$ cat src/rtl/mem_dump_sender_if.sv
// Handshake and data bundle between mem_dump_sender, its sample RAM and the byte transmitter.
// master: the sender side; slave: the RAM/transmitter/controller side.
interface mem_dump_sender_if #(
  parameter int unsigned ADDR_WIDTH = 16,
  parameter int unsigned DATA_WIDTH = 8
);
  logic                  iStart;
  logic                  iAbort;
  logic [ADDR_WIDTH-1:0] iBaseAddr;
  logic [ADDR_WIDTH:0]   iCount;
  logic [DATA_WIDTH-1:0] iData;
  logic                  iTxDone;
  logic [ADDR_WIDTH-1:0] oAddress;
  logic [7:0]            oTxData;
  logic                  oTxSend;
  logic                  oBusy;
  logic                  oFinished;

  modport master (
    input  iStart, iAbort, iBaseAddr, iCount, iData, iTxDone,
    output oAddress, oTxData, oTxSend, oBusy, oFinished
  );

  modport slave (
    output iStart, iAbort, iBaseAddr, iCount, iData, iTxDone,
    input  oAddress, oTxData, oTxSend, oBusy, oFinished
  );
endinterface

$ cat src/rtl/mem_dump_sender.sv
// Streams a window of RAM words to a byte-wide transmitter, LSB byte first.
// Define CHECKSUM_EN to append a two's-complement 8-bit checksum byte after the data.
module mem_dump_sender #(
  parameter int unsigned ADDR_WIDTH  = 16,
  parameter int unsigned DATA_WIDTH  = 8,
  parameter int unsigned MEM_LATENCY = 1
) (
  input logic               iClock,
  input logic               iReset,
  mem_dump_sender_if.master bus
);

  localparam int unsigned BYTES = DATA_WIDTH / 8;
  localparam int unsigned IdxW  = (BYTES > 1) ? $clog2(BYTES) : 1;

  localparam logic [IdxW-1:0]     LastIdx = IdxW'(BYTES - 1);
  localparam logic [2:0]          LatLast = 3'(MEM_LATENCY - 1);
  localparam logic [ADDR_WIDTH:0] CntOne  = (ADDR_WIDTH + 1)'(1);

  typedef enum logic [2:0] {
    StIdle,
    StFetch,
    StLoad,
    StSend,
    StWaitTx,
`ifdef CHECKSUM_EN
    StChecksum,
`endif
    StDone
  } state_e;

`ifdef CHECKSUM_EN
  localparam state_e StAfterData = StChecksum;
`else
  localparam state_e StAfterData = StDone;
`endif

  state_e                state_q;
  logic [ADDR_WIDTH-1:0] addr_q;
  logic [ADDR_WIDTH:0]   remain_q;
  logic [DATA_WIDTH-1:0] word_q;
  logic [IdxW-1:0]       idx_q;
  logic [2:0]            lat_q;
  logic [7:0]            tx_data_q;
  logic                  tx_send_q;
  logic                  busy_q;
  logic                  fin_q;
`ifdef CHECKSUM_EN
  logic [7:0]            sum_q;
  logic                  cks_q;
`endif

  always_ff @(posedge iClock or negedge iReset) begin
    if (!iReset) begin
      state_q   <= StIdle;
      addr_q    <= '0;
      remain_q  <= '0;
      word_q    <= '0;
      idx_q     <= '0;
      lat_q     <= '0;
      tx_data_q <= '0;
      tx_send_q <= 1'b0;
      busy_q    <= 1'b0;
      fin_q     <= 1'b0;
`ifdef CHECKSUM_EN
      sum_q     <= '0;
      cks_q     <= 1'b0;
`endif
    end else begin
      tx_send_q <= 1'b0;
      fin_q     <= 1'b0;
      // Abort wins over everything, including a same-cycle iTxDone; oAddress holds.
      if (bus.iAbort && (state_q != StIdle)) begin
        state_q <= StIdle;
        busy_q  <= 1'b0;
        lat_q   <= '0;
      end else begin
        unique case (state_q)
          StIdle: begin
            if (bus.iStart) begin
              addr_q   <= bus.iBaseAddr;
              remain_q <= bus.iCount;
              idx_q    <= '0;
              lat_q    <= '0;
              busy_q   <= 1'b1;
`ifdef CHECKSUM_EN
              sum_q    <= '0;
              cks_q    <= 1'b0;
`endif
              state_q  <= (bus.iCount == '0) ? StAfterData : StFetch;
            end
          end
          StFetch: begin
            if (lat_q == LatLast) begin
              lat_q   <= '0;
              state_q <= StLoad;
            end else begin
              lat_q <= lat_q + 3'd1;
            end
          end
          StLoad: begin
            word_q  <= bus.iData;
            state_q <= StSend;
          end
          StSend: begin
            tx_data_q <= word_q[7:0];
            tx_send_q <= 1'b1;
`ifdef CHECKSUM_EN
            sum_q     <= sum_q + word_q[7:0];
`endif
            state_q   <= StWaitTx;
          end
          StWaitTx: begin
            // A done pulse in the same cycle as our send pulse belongs to an earlier byte.
            if (bus.iTxDone && !tx_send_q) begin
`ifdef CHECKSUM_EN
              if (cks_q) begin
                state_q <= StDone;
              end else
`endif
              if (idx_q != LastIdx) begin
                word_q  <= word_q >> 8;
                idx_q   <= idx_q + IdxW'(1);
                state_q <= StSend;
              end else if (remain_q > CntOne) begin
                addr_q   <= addr_q + ADDR_WIDTH'(1);
                remain_q <= remain_q - CntOne;
                idx_q    <= '0;
                state_q  <= StFetch;
              end else begin
                state_q <= StAfterData;
              end
            end
          end
`ifdef CHECKSUM_EN
          StChecksum: begin
            // Reuse the data send path; index at last byte makes WAIT_TX finish after it.
            word_q      <= '0;
            word_q[7:0] <= 8'd0 - sum_q;
            idx_q       <= LastIdx;
            cks_q       <= 1'b1;
            state_q     <= StSend;
          end
`endif
          StDone: begin
            fin_q   <= 1'b1;
            busy_q  <= 1'b0;
            state_q <= StIdle;
          end
          default: begin
            busy_q  <= 1'b0;
            state_q <= StIdle;
          end
        endcase
      end
    end
  end

  assign bus.oAddress  = addr_q;
  assign bus.oTxData   = tx_data_q;
  assign bus.oTxSend   = tx_send_q;
  assign bus.oBusy     = busy_q;
  assign bus.oFinished = fin_q;

endmodule
$ cat src/flat_wrapper.sv
// flat-port wrapper written by rule: the top's interface ports become plain ports
module mem_dump_sender_flat 
#(
  parameter int unsigned ADDR_WIDTH  = 16,
  parameter int unsigned DATA_WIDTH  = 8,
  parameter int unsigned MEM_LATENCY = 1
)
  (iClock, iReset, bus_iStart, bus_iAbort, bus_iBaseAddr, bus_iCount, bus_iData, bus_iTxDone, bus_oAddress, bus_oTxData, bus_oTxSend, bus_oBusy, bus_oFinished);
  mem_dump_sender_if #(.ADDR_WIDTH(ADDR_WIDTH), .DATA_WIDTH(DATA_WIDTH)) bus_i ();
  input logic iClock;
  input logic iReset;
  input wire logic [$bits(bus_i.iStart)-1:0] bus_iStart;
  input wire logic [$bits(bus_i.iAbort)-1:0] bus_iAbort;
  input wire logic [$bits(bus_i.iBaseAddr)-1:0] bus_iBaseAddr;
  input wire logic [$bits(bus_i.iCount)-1:0] bus_iCount;
  input wire logic [$bits(bus_i.iData)-1:0] bus_iData;
  input wire logic [$bits(bus_i.iTxDone)-1:0] bus_iTxDone;
  output wire logic [$bits(bus_i.oAddress)-1:0] bus_oAddress;
  output wire logic [$bits(bus_i.oTxData)-1:0] bus_oTxData;
  output wire logic [$bits(bus_i.oTxSend)-1:0] bus_oTxSend;
  output wire logic [$bits(bus_i.oBusy)-1:0] bus_oBusy;
  output wire logic [$bits(bus_i.oFinished)-1:0] bus_oFinished;
  assign bus_i.iStart = bus_iStart;
  assign bus_i.iAbort = bus_iAbort;
  assign bus_i.iBaseAddr = bus_iBaseAddr;
  assign bus_i.iCount = bus_iCount;
  assign bus_i.iData = bus_iData;
  assign bus_i.iTxDone = bus_iTxDone;
  assign bus_oAddress = bus_i.oAddress;
  assign bus_oTxData = bus_i.oTxData;
  assign bus_oTxSend = bus_i.oTxSend;
  assign bus_oBusy = bus_i.oBusy;
  assign bus_oFinished = bus_i.oFinished;
  mem_dump_sender #(.ADDR_WIDTH(ADDR_WIDTH), .DATA_WIDTH(DATA_WIDTH), .MEM_LATENCY(MEM_LATENCY)) u_core (.iClock(iClock), .iReset(iReset), .bus(bus_i));
endmodule
$ cat config.mk
export PLATFORM = asap7
export DESIGN_NAME = mem_dump_sender_flat
export DESIGN_NICKNAME = d
export VERILOG_FILES = /design/src/rtl/mem_dump_sender_if.sv /design/src/rtl/mem_dump_sender.sv /design/src/flat_wrapper.sv
export SDC_FILE = /design/constraint.sdc
export NUM_CORES = 1
export LEC_CHECK = 0
export BUFFER_PORTS_ARGS = -buffer_cell BUFx2_ASAP7_75t_R
export CAP_MARGIN = 10
export CORE_MARGIN = 1.2
export CORE_UTILIZATION = 35
export CORNER = TC
export DETAILED_ROUTE_END_ITERATION = 16
export SYNTH_ARGS = -nofsm -noshare
export SYNTH_HDL_FRONTEND = slang
export SYNTH_SLANG_ARGS = --single-unit
$ cat constraint.sdc
# times in ps, capacitances in fF
create_clock -name iClock -period 900 [get_ports iClock]
set_input_delay 0 -clock iClock [delete_from_list [all_inputs] [get_ports iClock]]
set_output_delay 0 -clock iClock [all_outputs]
set_load 3 [all_outputs]
==> metrics list, run 1 <==
- Critical Path Start Type: register
* Slew Limit Headroom: 27.5%
* Mean instance size in the synthesized netlist: about 0.13 µm²
- Clock tree from TritonCTS: built
* Cell Pwr Density: 6610 nW/µm²
- Critical path type: reg -> reg
- The region available for standard cell placement spans 150 µm².
- Detail Route Antenna Nets: 0
- Achievable clock frequency: between 2000 and 2500 MHz
- First-pass GRT wire length: 2120 µm
- Starting utilization of the core area: a little over a third
- Number of cells in the design after placement: around 600
- Cell variety after synth: 36
* Total Routed Length: between 1000 and 1500 µm
* RSZ-0062 raised after global routing: no
* Clock H-tree levels: 3
- Crit path capture: u_core.bus.oAddress[4]
* Combined area of the multi-input logic cells: roughly 27 µm²
- Remaining design rule violation count: 0
- Hold buffers post-CTS: 86
- Required time at the endpoint of the critical path: between 900 and 1000 ps
- Flip-flop and latch count after synthesis: between 50 and 60
* Synthesized netlist cell count: 408
- Via count: 4796
- Entering global routing, the biggest net connects 59 pins.
* Deepest clock path buffer count: 2
- Final-layout setup total negative slack: 0 ps
- After clock tree synthesis, the clock-pin slew on the worst setup and hold paths is approximately 22 ps.
* Post-CTS sizing: 0
- The worst register-to-register path has a depth of 5.
* Overflow after GRT: 0
- After synthesis, flip-flops and latches occupy 40.8% of the total area.
- Diode insertion count for antenna repair: 0
- Height of the die: 14.8 µm
- Final cell count without fillers: between 700 and 800
- In this run, CTS created clock tree buffers numbering 9.
- After detailed routing, the average wire length per cell comes to between 1.5 and 2 µm.
* Worst-Skew Late Latency: around 61 ps
* Class of the tightest hold or removal check: in -> reg
- The cell sitting at the root of the clock tree is a BUFx4.
- Per-cell via count in the routed design: 6.75
- In this run the count of I/O pins placed on the die edge is 73.
* Detail Route M3 WL: ~630 µm
- At the pin with the least slew margin, the transition time is between 200 and 250 ps.
- Final period util: between 40 and 50%
* Share of cells above drive strength 1: ~37%
- Setup violations remaining at the end of the flow were counted as 0.
* Fin. Hold Viols: 0
* Layout area overhead: 31.2%
- Area of the die: 219 µm²
- The worst-case IR drop observed on VDD is roughly 0.0017 V.
* Overall Global Routing Usage: under 10%
- The endpoint identified for the worst register-to-register timing path is u_core.bus.oAddress[4].
- The critical path starts at u_core.state_q[2].
* Count of routing violations after the opening detailed-route iteration: approximately 140
- For this run, the number of Yosys warnings is 1.
- In this run the critical register-to-register path is launched from u_core.state_q[2].
* Detailed placer's ending HPWL: between 900 and 1000 µm
- The clock arrives with roughly 3.7 ps of skew.
- Via count of the first global-routing pass: about 4500
- In the detailed route, the total length drawn on M4 is about 130 µm.
- Width of the die: around 15 µm
- Kind of end point of the critical path: register
* Number of buffers inserted by post-CTS setup repair: 0
- Across the run, the number of max-cap violations was 0.
* Post-Syn Area: 53.8 µm²
* Total number of nets in the final design: approximately 660
- The startpoint identified for the worst hold timing path is bus_iData[1].
- Overall power: approximately 0.00047 W
- Time the final worst path needs with I/O delays and setup: about 440 ps
- The number of max-slew violations in the final report was 0.
- Register Area: about 22 µm²
- For this design the static power due to leakage is ~48 nW.
- Number of iterations in the first detailed-routing pass: 4
* Outcome: finished clean
* Fill cell instance count of the final layout: 820
- Maximum net fanout on the critical path: 55
- Number of port buffers: 72
* Total clock sinks: 58
- For flop-to-flop paths, the worst setup slack is 457 ps.
- Total number of placement rows: 45
- Data arrives at the worst endpoint at roughly 490 ps.
- Wire length on M2: ~510 µm
- Routability cong.: 0.574
[worst min-delay path by stage]
stage / depth (start not counted) / to / slack (ps)
5_1_grt: 5 / u_core.word_q[7] / 0.1
4_1_cts: 4 / u_core.bus.oAddress[15] / 0.1
3_5_place_dp: 3 / u_core.bus.oAddress[9] / 28
6_report: 5 / u_core.word_q[1] / 2
3_3_place_gp: 3 / u_core.bus.oAddress[9] / 28
2_1_floorplan: 0 / u_core.bus.oAddress[0] / -21
[final cells by class]
class | instances | share of cell area (%)
Tap cell | 90 | 3.71
Inverter | 69 | 4.27
Clock buffer | 13 | 2.23
Sequential cell | 58 | 31.1
Clock inverter | 3 | 0.330
Tie cell | 58 | 3.59
Timing Repair Buffer | 161 | 16.6
Multi-Input combinational cell | 258 | 38.1
[state kept, by name, summed over array words and instances (netlist names)]
signal	cells
u_core.lat_q	3
u_core.bus.oBusy	1
u_core.bus.oTxSend	1
u_core.state_q	3
u_core.bus.oTxData	8
u_core.word_q	8
u_core.bus.oAddress	16
u_core.remain_q	17
u_core.bus.oFinished	1
[worst max-delay path: stages (launching register included)]
cell	delay, ps
DFFASRHQNx1	103
INVx1	72
NAND2x2	133
NOR2x1	50
AO32x1	44
AOI22x1	16
[synth_stat cells, drive strengths merged]
library cell | instances | area [µm²]
AND2 | 15 | 1.43
AND3 | 28 | 2.45
AND4 | 14 | 1.43
AND5 | 1 | 0.292
AO21 | 37 | 3.24
AO22 | 3 | 0.394
AO221 | 1 | 0.146
AO31 | 1 | 0.233
AO32 | 16 | 1.87
AOI21 | 10 | 1.17
AOI211 | 4 | 0.700
AOI22 | 12 | 1.75
BUF | 22 | 1.87
DFFASRHQN | 58 | 22.0
INV | 69 | 3.02
MAJ | 1 | 0.131
NAND2 | 19 | 1.72
NOR2 | 9 | 0.787
NOR3 | 2 | 0.321
OA21 | 18 | 1.84
OA211 | 9 | 1.05
OA22 | 4 | 0.583
OA31 | 1 | 0.219
OAI21 | 2 | 0.233
OAI22 | 2 | 0.292
OR2 | 4 | 0.437
OR3 | 29 | 2.54
OR4 | 12 | 1.22
OR5 | 4 | 0.467
TIEHI | 1 | 0.0437
[stage by stage]
stage	instance area [µm²]	hold WS, ps	util (%)	setup slack (ps)
after floorplan	56.3	-21.2	-	592
after global placement	62.4	27.6	41.7	471
after detailed placement	62.4	28.0	41.7	462
after CTS	70.5	0.125	47.1	463
after global routing	70.7	0.103	47.2	438
final	70.7	2.20	47.2	457
[cell families after synthesis]
logic type | share of synthesized area (%)
and+or+nand+nor | 24.3
AOI/OAI and AO/OA | 25.5
buffers and inverters | 9.07
DFF | 40.8
adders and majority gates | 0.244
other | 0.0812
[where the power goes]
group / internal (W) / leakage (nW) / total [W] / switching (W)
logic: 0.000112 / 35.6 / 0.000241 / 0.000129
registers: 0.000125 / 10.0 / 0.000164 / 0.0000384
clock network: 0.0000333 / 2.25 / 0.0000622 / 0.0000289
[routing by layer]
| layer | up-vias | GRT usage [%] | part of all wire [%] |
|---|---|---|---|
| M1 | 1808 | - | - |
| M2 | 2613 | 17.6 | 38 |
| M3 | 310 | 14.7 | 47 |
| M4 | 65 | 1.53 | 9.6 |
| M5 | 0 | 3.11 | 5.2 |
| M6 | 0 | 0 | 0 |
| M7 | - | 0 | 0 |
[cell usage in the layout, fill, tap and decap left out, types with 16 or more instances in the layout]
cell	Yosys	routed
AND3x1	28	28
NAND2x1	18	18
AO32x1	16	16
OA21x2	18	18
AO21x1	37	37
DFFASRHQNx1	58	58
TIEHIx1	1	58
INVx1	69	69
BUFx2	14	161
OR3x1	29	29
(Power assumes the default switching activity.)
==> run 2: changes to the inputs <==
==> constraint.sdc (replaced) <==
# times in ps, capacitances in fF
create_clock -name iClock -period 455 [get_ports iClock]
set_input_delay 0 -clock iClock [delete_from_list [all_inputs] [get_ports iClock]]
set_output_delay 0 -clock iClock [all_outputs]
set_load 3 [all_outputs]
==> run 2 against run 1 <==
Compared with the run above: worst hold slack better by 1.4 ps; via count is 2.7% higher; combinational power is 100% higher; setup slack worse by 370 ps; power is 100% higher; largest power group unchanged; highest routed layer unchanged.
==> metrics list, run 2 (synthesis gave the netlist of run 1 again) <==
- The delay of the slowest cell on the worst path is 85 ps (-47 ps).
- The remaining max-slew budget at the tightest pin came to 51.0% (+24 points).
* RSZ-0062 raised after global routing: no
- Fill cell instance count of the final layout: 829 (+1.1%)
* Reg2reg end: u_core.remain_q[9]
* Setup Viol. Count Final: 0 (unchanged)
- The cell row count was 45 (unchanged).
- Per-cell via count in the routed design: 6.81 (+0.74%)
- Most prevalent standard cell on the critical path: AND2x4
* Inserted Clock Buffers: 9 (unchanged)
- Cell leakage power: 49.6 nW (+3.7%)
- The utilization of the core after routing was 48.0% (+0.77 points).
- The worst-case setup margin in the final layout was 91.3 ps (-366 ps).
* Reg2Reg Setup Slack: 91 ps (-366 ps)
* Fin. Hold Viols: 0 (unchanged)
* Layout area overhead: 33.4%
- Worst Path Buf+Inv: 0 (-1)
- Via count of the first global-routing pass: 4621 (+2.8%)
* Share of cells above drive strength 1: 38.8% (+1.4 points)
* Required time at the endpoint of the critical path: 500 ps (-442 ps)
- Arrival time worst endpoint: 409 ps (-77 ps)
- In this run the worst hold path is classified as in -> async.
* Instance count on the critical path: 5 (unchanged)
* Overflow after GRT: 0 (unchanged)
- Overall Global Routing Usage: 8.03% (+0.46 points)
- TritonCTS built the clock tree.
* I/O pin cnt: 73 (unchanged)
- Height of the die: 14.8 µm (unchanged)
* Remaining design rule violation count: 0 (unchanged)
- Counting flops per register, the top entry is u_core.remain_q.
- Leading cell types in the layout, fill and taps excluded: 171 x BUFx2, 69 x INVx1, 58 x DFFASRHQNx1, 58 x TIEHIx1, 37 x AO21x1
- The most critical setup path has its startpoint at u_core.state_q[1].
* Final setup skew: 3.80 ps (+0.104 ps)
- Final-layout setup total negative slack: 0 ps (unchanged)
- The largest net degree at the start of global routing was 38 (-36%).
- Number of maximum-capacitance violations: 0 (unchanged)
- The length in cells of the worst reg-to-reg path came to 5 (unchanged).
- Pins Over Slew Limit: 0 (unchanged)
- The flow ran to the end, and the final reports show no timing, DRC or antenna violations.
- The count of antenna diodes in the layout was 0 (unchanged).
* Kind of end point of the critical path: register
* Final period util: 79.9% (+31 points)
- The pin slew with the least headroom to its limit came to 157 ps (-75.3 ps).
- The total power of the final layout came to 0.000936 W (+100%).
- The die boundary width came to 14.8 µm (unchanged).
* Worst-Skew Late Latency: 63 ps (+2 ps)
* Count of routing violations after the opening detailed-route iteration: 147 (+8.1%)
* Core Footprint: 150 µm² (unchanged)
* Achievable clock frequency: 2750 MHz (+22%)
- The worst setup path is of the reg -> reg kind.
* Pre-CTS setup slack: 98.6 ps (-364 ps)
- Largest register FFs: 17 (unchanged)
- The maximum resistive drop on vdd was 0.00273 V (+59%).
* Total Routed Length: 1410 µm (+5.8%)
- The most critical setup path has its endpoint at u_core.remain_q[9].
- The die area was 219 µm² (unchanged).
- Commonest non-fill, non-tap cell in the layout: BUFx2
- The count of buffers inserted at the top-level ports is 72 (unchanged).
- The maximum fanout encountered on the critical timing path came to 18 (-67%).
- Cell Pwr Density: 13000 nW/µm² (+97%)
- CTS placed an instance of BUFx4 at the clock tree root.
- Total clock sinks: 58 (unchanged)
- The slowest stage of the critical path is the DFFASRHQNx1 cell.
- First-pass GRT wire length: 2220 µm (+4.6%)
- CP cell instances: AND2x4 -> OA211x2 -> NOR2x1 -> AND2x4 -> AO221x1
- The routed length per placed instance came to 1.95 µm (+3.7%).
* Time the final worst path needs with I/O delays and setup: 364 ps (-79.1 ps)
- In this run the critical register-to-register path is launched from u_core.state_q[1].
- The number of detailed-route iterations in the first pass is 4 (unchanged).
* Critical Path Start Type: register
- Routability cong.: 0.584 (+1.7%)
* Via count: 4927 (+2.7%)
* Deepest clock path buffer count: 2 (unchanged)
* Detailed placer's ending HPWL: 966 µm (+7.0%)
- Starting utilization of the core area: 36.0% (unchanged)
* Post-CTS sizing: 0 (unchanged)
- The net count reported at finish came to 675 (+2.1%).
- Clock H-tree levels: 3 (unchanged)
- Among cell families on the critical path, the largest total delay comes from simple AND/OR/NAND/NOR gates.
- CTS clk-pin slew, worst paths: 20 ps (about the same)
- Detail Route Antenna Nets: 0 (unchanged)
run 2: routing by layer:
layer | GRT usage, % | routed length [µm]
M2 | 17.9 | 512
M6 | 0 | 0
M3 | 16.1 | 692
M7 | 0 | 0
M5 | 3.42 | 72
M4 | 1.60 | 134
run 2: timing repair:
action,CTS,global route
setup buffers,0,0
hold buffers,97,2
hold endpoints to repair,66,2
run 2: layout make-up:
cell class	instances	area (µm²)	share of cell area, %
sequential	58	22.0	30.6
timing repair buffer	175	12.8	17.8
clock buffer	13	1.68	2.34
inverter	69	3.02	4.20
tie	58	2.54	3.53
clock inverter	3	0.219	0.305
multi-input combinational	258	26.9	37.5
tap	90	2.62	3.65
run 2: worst min-delay path by stage:
stage / from / to / slack, ps / depth (start not counted)
after floorplan: iReset / u_core.bus.oAddress[0] / -21 / 0
after global placement: iReset / u_core.bus.oAddress[4] / 20 / 1
after detailed placement: iReset / u_core.bus.oAddress[6] / 20 / 1
after CTS: bus_iData[7] / u_core.word_q[7] / 0.2 / 5
after global routing: bus_iBaseAddr[0] / u_core.bus.oAddress[0] / 0.8 / 4
final: iReset / u_core.bus.oAddress[4] / 4 / 4
run 2: stage by stage:
stage / area (µm²) / cells / hold WS [ps]
after floorplan: 56.3 / 465 / -21.2
after global placement: 62.7 / 609 / 19.7
after detailed placement: 62.7 / 609 / 20.4
after CTS: 71.7 / 722 / 0.238
after global routing: 71.8 / 724 / 0.816
final: 71.8 / 724 / 3.65
run 2: power by group:
part / switching [W] / internal [W] / total, W
clock network: 0.0000577 / 0.0000708 / 0.000129
registers: 0.0000743 / 0.000248 / 0.000322
logic: 0.000261 / 0.000225 / 0.000485
total: 0.000393 / 0.000544 / 0.000936
run 2: tightest hold or removal path: stages:
cell and delay (ps):
BUFx2 13, BUFx2 15, BUFx2 21, BUFx2 52
==> run 3: changes to the inputs <==
==> constraint.sdc (replaced) <==
# times in ps, capacitances in fF
create_clock -name iClock -period 300 [get_ports iClock]
set_input_delay 0 -clock iClock [delete_from_list [all_inputs] [get_ports iClock]]
set_output_delay 0 -clock iClock [all_outputs]
set_load 3 [all_outputs]
==> run 3 against run 2 <==
Compared with the run above: first-iteration DRC count is 22% lower; final area up 3.8%; die area unchanged; critical path type unchanged; power increased by 59%; non-clock buffer count up 26; routed wire length is 0.14% higher; sequential power increased by 42%.
==> metrics list, run 3 (synthesis gave the netlist of run 1 again) <==
* Outcome: finished clean
- The final setup violation count is 0 (unchanged).
* Diode insertion count for antenna repair: 0 (unchanged)
* Clock H-tree levels: 3 (unchanged)
* Required time at the endpoint of the critical path: 345 ps (-155 ps)
* Total number of placement rows: 45 (unchanged)
- The count of buffers inserted at the top-level ports is 72 (unchanged).
- The setup clock skew after layout came to 4.09 ps (+0.296 ps).
* Overall Global Routing Usage: 7.99% (-0.045 points)
- Pre-CTS setup slack: 15.9 ps (-82.7 ps)
- The buffer levels on the longest clock path was 2 (unchanged).
- The number of flip-flops under the largest register name came to 17 (unchanged).
- Pins Over Slew Limit: 0 (unchanged)
- The die area came to 219 µm² (unchanged).
* Number of iterations in the first detailed-routing pass: 4 (unchanged)
- The detailed-route vias per instance is 6.67 (-2.0%).
- The minimum clock period was 290 ps (-73.9 ps).
- Crit path max-delay family: buffers and inverters
* Maximum vdd drop: 0.00386 V (+42%)
* CP cell instances: INVx1 -> BUFx3 -> NAND2x2 -> BUFx6f -> OR3x1 -> NAND2x1 -> OA211x2
* Slew Limit Headroom: 62.7% (+12 points)
- The cell count after placement came to 643 (+5.6%).
- Overflow after GRT: 0 (unchanged)
- The ratio of cells with drive above 1 in the final layout was 41.2% (+2.4 points).
* Layout area overhead: 38.4%
* Detail Route Antenna Nets: 0 (unchanged)
- Height of the die: 14.8 µm (unchanged)
- Critical Path Start Type: register
- Final cell count without fillers: 750 (+3.6%)
- The total placed instance area is 66.1 µm² (+5.4%).
- The die boundary width came to 14.8 µm (unchanged).
* Clock tree from TritonCTS: built
- The largest net degree at the start of global routing came to 35 (-7.9%).
* Total number of nets in the final design: 701 (+3.9%)
* Count of routing violations after the opening detailed-route iteration: 114 (-22%)
* RSZ-0062 raised after global routing: no
- Class of the tightest hold or removal check: in -> reg
* Routability cong.: 0.570 (-2.4%)
- The placed wire-length estimate after detailed placement is 1010 µm (+5.1%).
- More flip-flops sit in one register than any other, and that register is u_core.remain_q.
- The number of max-cap violations came to 0 (unchanged).
* Final-layout setup total negative slack: 0 ps (unchanged)
- First-pass GRT wire length: 2230 µm (+0.59%)
* Final period util: 96.6% (+17 points)
* Arrival time worst endpoint: 334 ps (-74 ps)
* Kind of end point of the critical path: register
- Starting utilization of the core area: 36.0% (unchanged)
- Core Footprint: 150 µm² (unchanged)
- The library cell used most frequently in the layout, excluding fill and tap cells, is BUFx2.
- In the layout the commonest cells are 164 x BUFx2, 69 x INVx1, 58 x DFFASRHQNx1, 58 x TIEHIx1, 37 x AO21x1.
* Worst Path Buf+Inv: 3 (+3)
- The leakage dissipation is 54.7 nW (+10%).
- CTS clk-pin slew, worst paths: 20 ps (about the same)
* Transition time at the pin with the least slew margin: 120 ps (-37.3 ps)
- The total number of clock tree sinks was 58 (unchanged).
* Critical path type: reg -> reg
- The final design instance area without fill is 74.5 µm² (+3.8%).
- The delay of the slowest cell on the worst path is 67 ps (-18 ps).
- Via count: 5003 (+1.5%)
- Achievable clock frequency: 3450 MHz (+25%)
* Setup slack after layout: 10.1 ps (-81.1 ps)
- The via count of the first global-routing pass was 4700 (+1.7%).
- Maximum net fanout on the critical path: 21 (+3)
- I/O pin cnt: 73 (unchanged)
* Fin. Hold Viols: 0 (unchanged)
* Worst-Skew Late Latency: 62 ps (about the same)
- The DRC violation count after routing is 0 (unchanged).
- The total wire length after detailed routing was 1410 µm (+0.14%).
- The power density over cell area is 20000 nW/µm² (+53%).
- The slowest stage of the critical path is the DFFASRHQNx1 cell.
- Master cell of the clock root buffer: BUFx4
* Inserted Clock Buffers: 9 (unchanged)
- The routed length per placed instance is 1.88 µm (-3.3%).
- Fill cell instance count of the final layout: 834 (+0.60%)
-- run 3: cell count changes in the layout (fill, tap and decap cells not counted), sizes merged --
cell | previous run | this run
BUF | 188 | 214
-- run 3: area by class of cell --
type / count / area [µm²] / share of cell area, %
repair buffers: 201 / 15.6 / 21.0
tie cells: 58 / 2.54 / 3.41
inverters: 69 / 3.02 / 4.05
flip-flops and latches: 58 / 22.0 / 29.5
multi-input cells: 258 / 26.9 / 36.1
well taps: 90 / 2.62 / 3.52
clock inverters: 3 / 0.248 / 0.333
clock buffers: 13 / 1.55 / 2.07
-- run 3: worst paths after layout --
path	start	to	slack, ps	depth (start not counted)
worst max-delay path	u_core.state_q[2]	u_core.bus.oAddress[11]	10	7
worst min-delay path	bus_iCount[1]	u_core.remain_q[1]	2	4
max in group asynchronous	iReset	u_core.state_q[2]	243	5
worst max register to register	u_core.state_q[2]	u_core.bus.oAddress[11]	10	7
worst min register to register	u_core.remain_q[13]	u_core.remain_q[13]	61	1
min in group asynchronous	iReset	u_core.bus.oTxData[4]	4	5
-- run 3: stage by stage --
stage	total power (W)	utilization [%]	hold WS (ps)
CTS	0.00149	49.7	0.159
detailed placement	0.00128	44.2	26.4
global route	0.00155	49.8	0.246
finish	0.00149	49.8	2.10
floorplan	0.00109	-	-21.2
global placement	0.00128	44.2	25.2
-- run 3: power by group --
group	switching, W	internal [W]	total (W)
clock network	0.0000875	0.0000976	0.000185
registers	0.0000815	0.000376	0.000457
logic	0.000444	0.000404	0.000848
-- run 3: timing repair --
action	4_1_cts	5_1_grt
setup buffers	0	0
hold buffers	88	3
resized for setup	0	0
endpoints found under the hold margin	69	3
-- run 3: tightest hold or removal path, stage by stage --
cell and delay [ps]:
BUFx2 15, BUFx2 18, AO21x1 20, AO32x1 25
-- run 3: per-layer routing --
metal	global-route usage [%]	up-vias	routed length, µm
M7	0	-	0
M6	0	0	0
M5	2.74	0	61
M4	1.93	72	152
M3	15.8	346	678
M2	18.4	2697	520
M1	-	1888	-
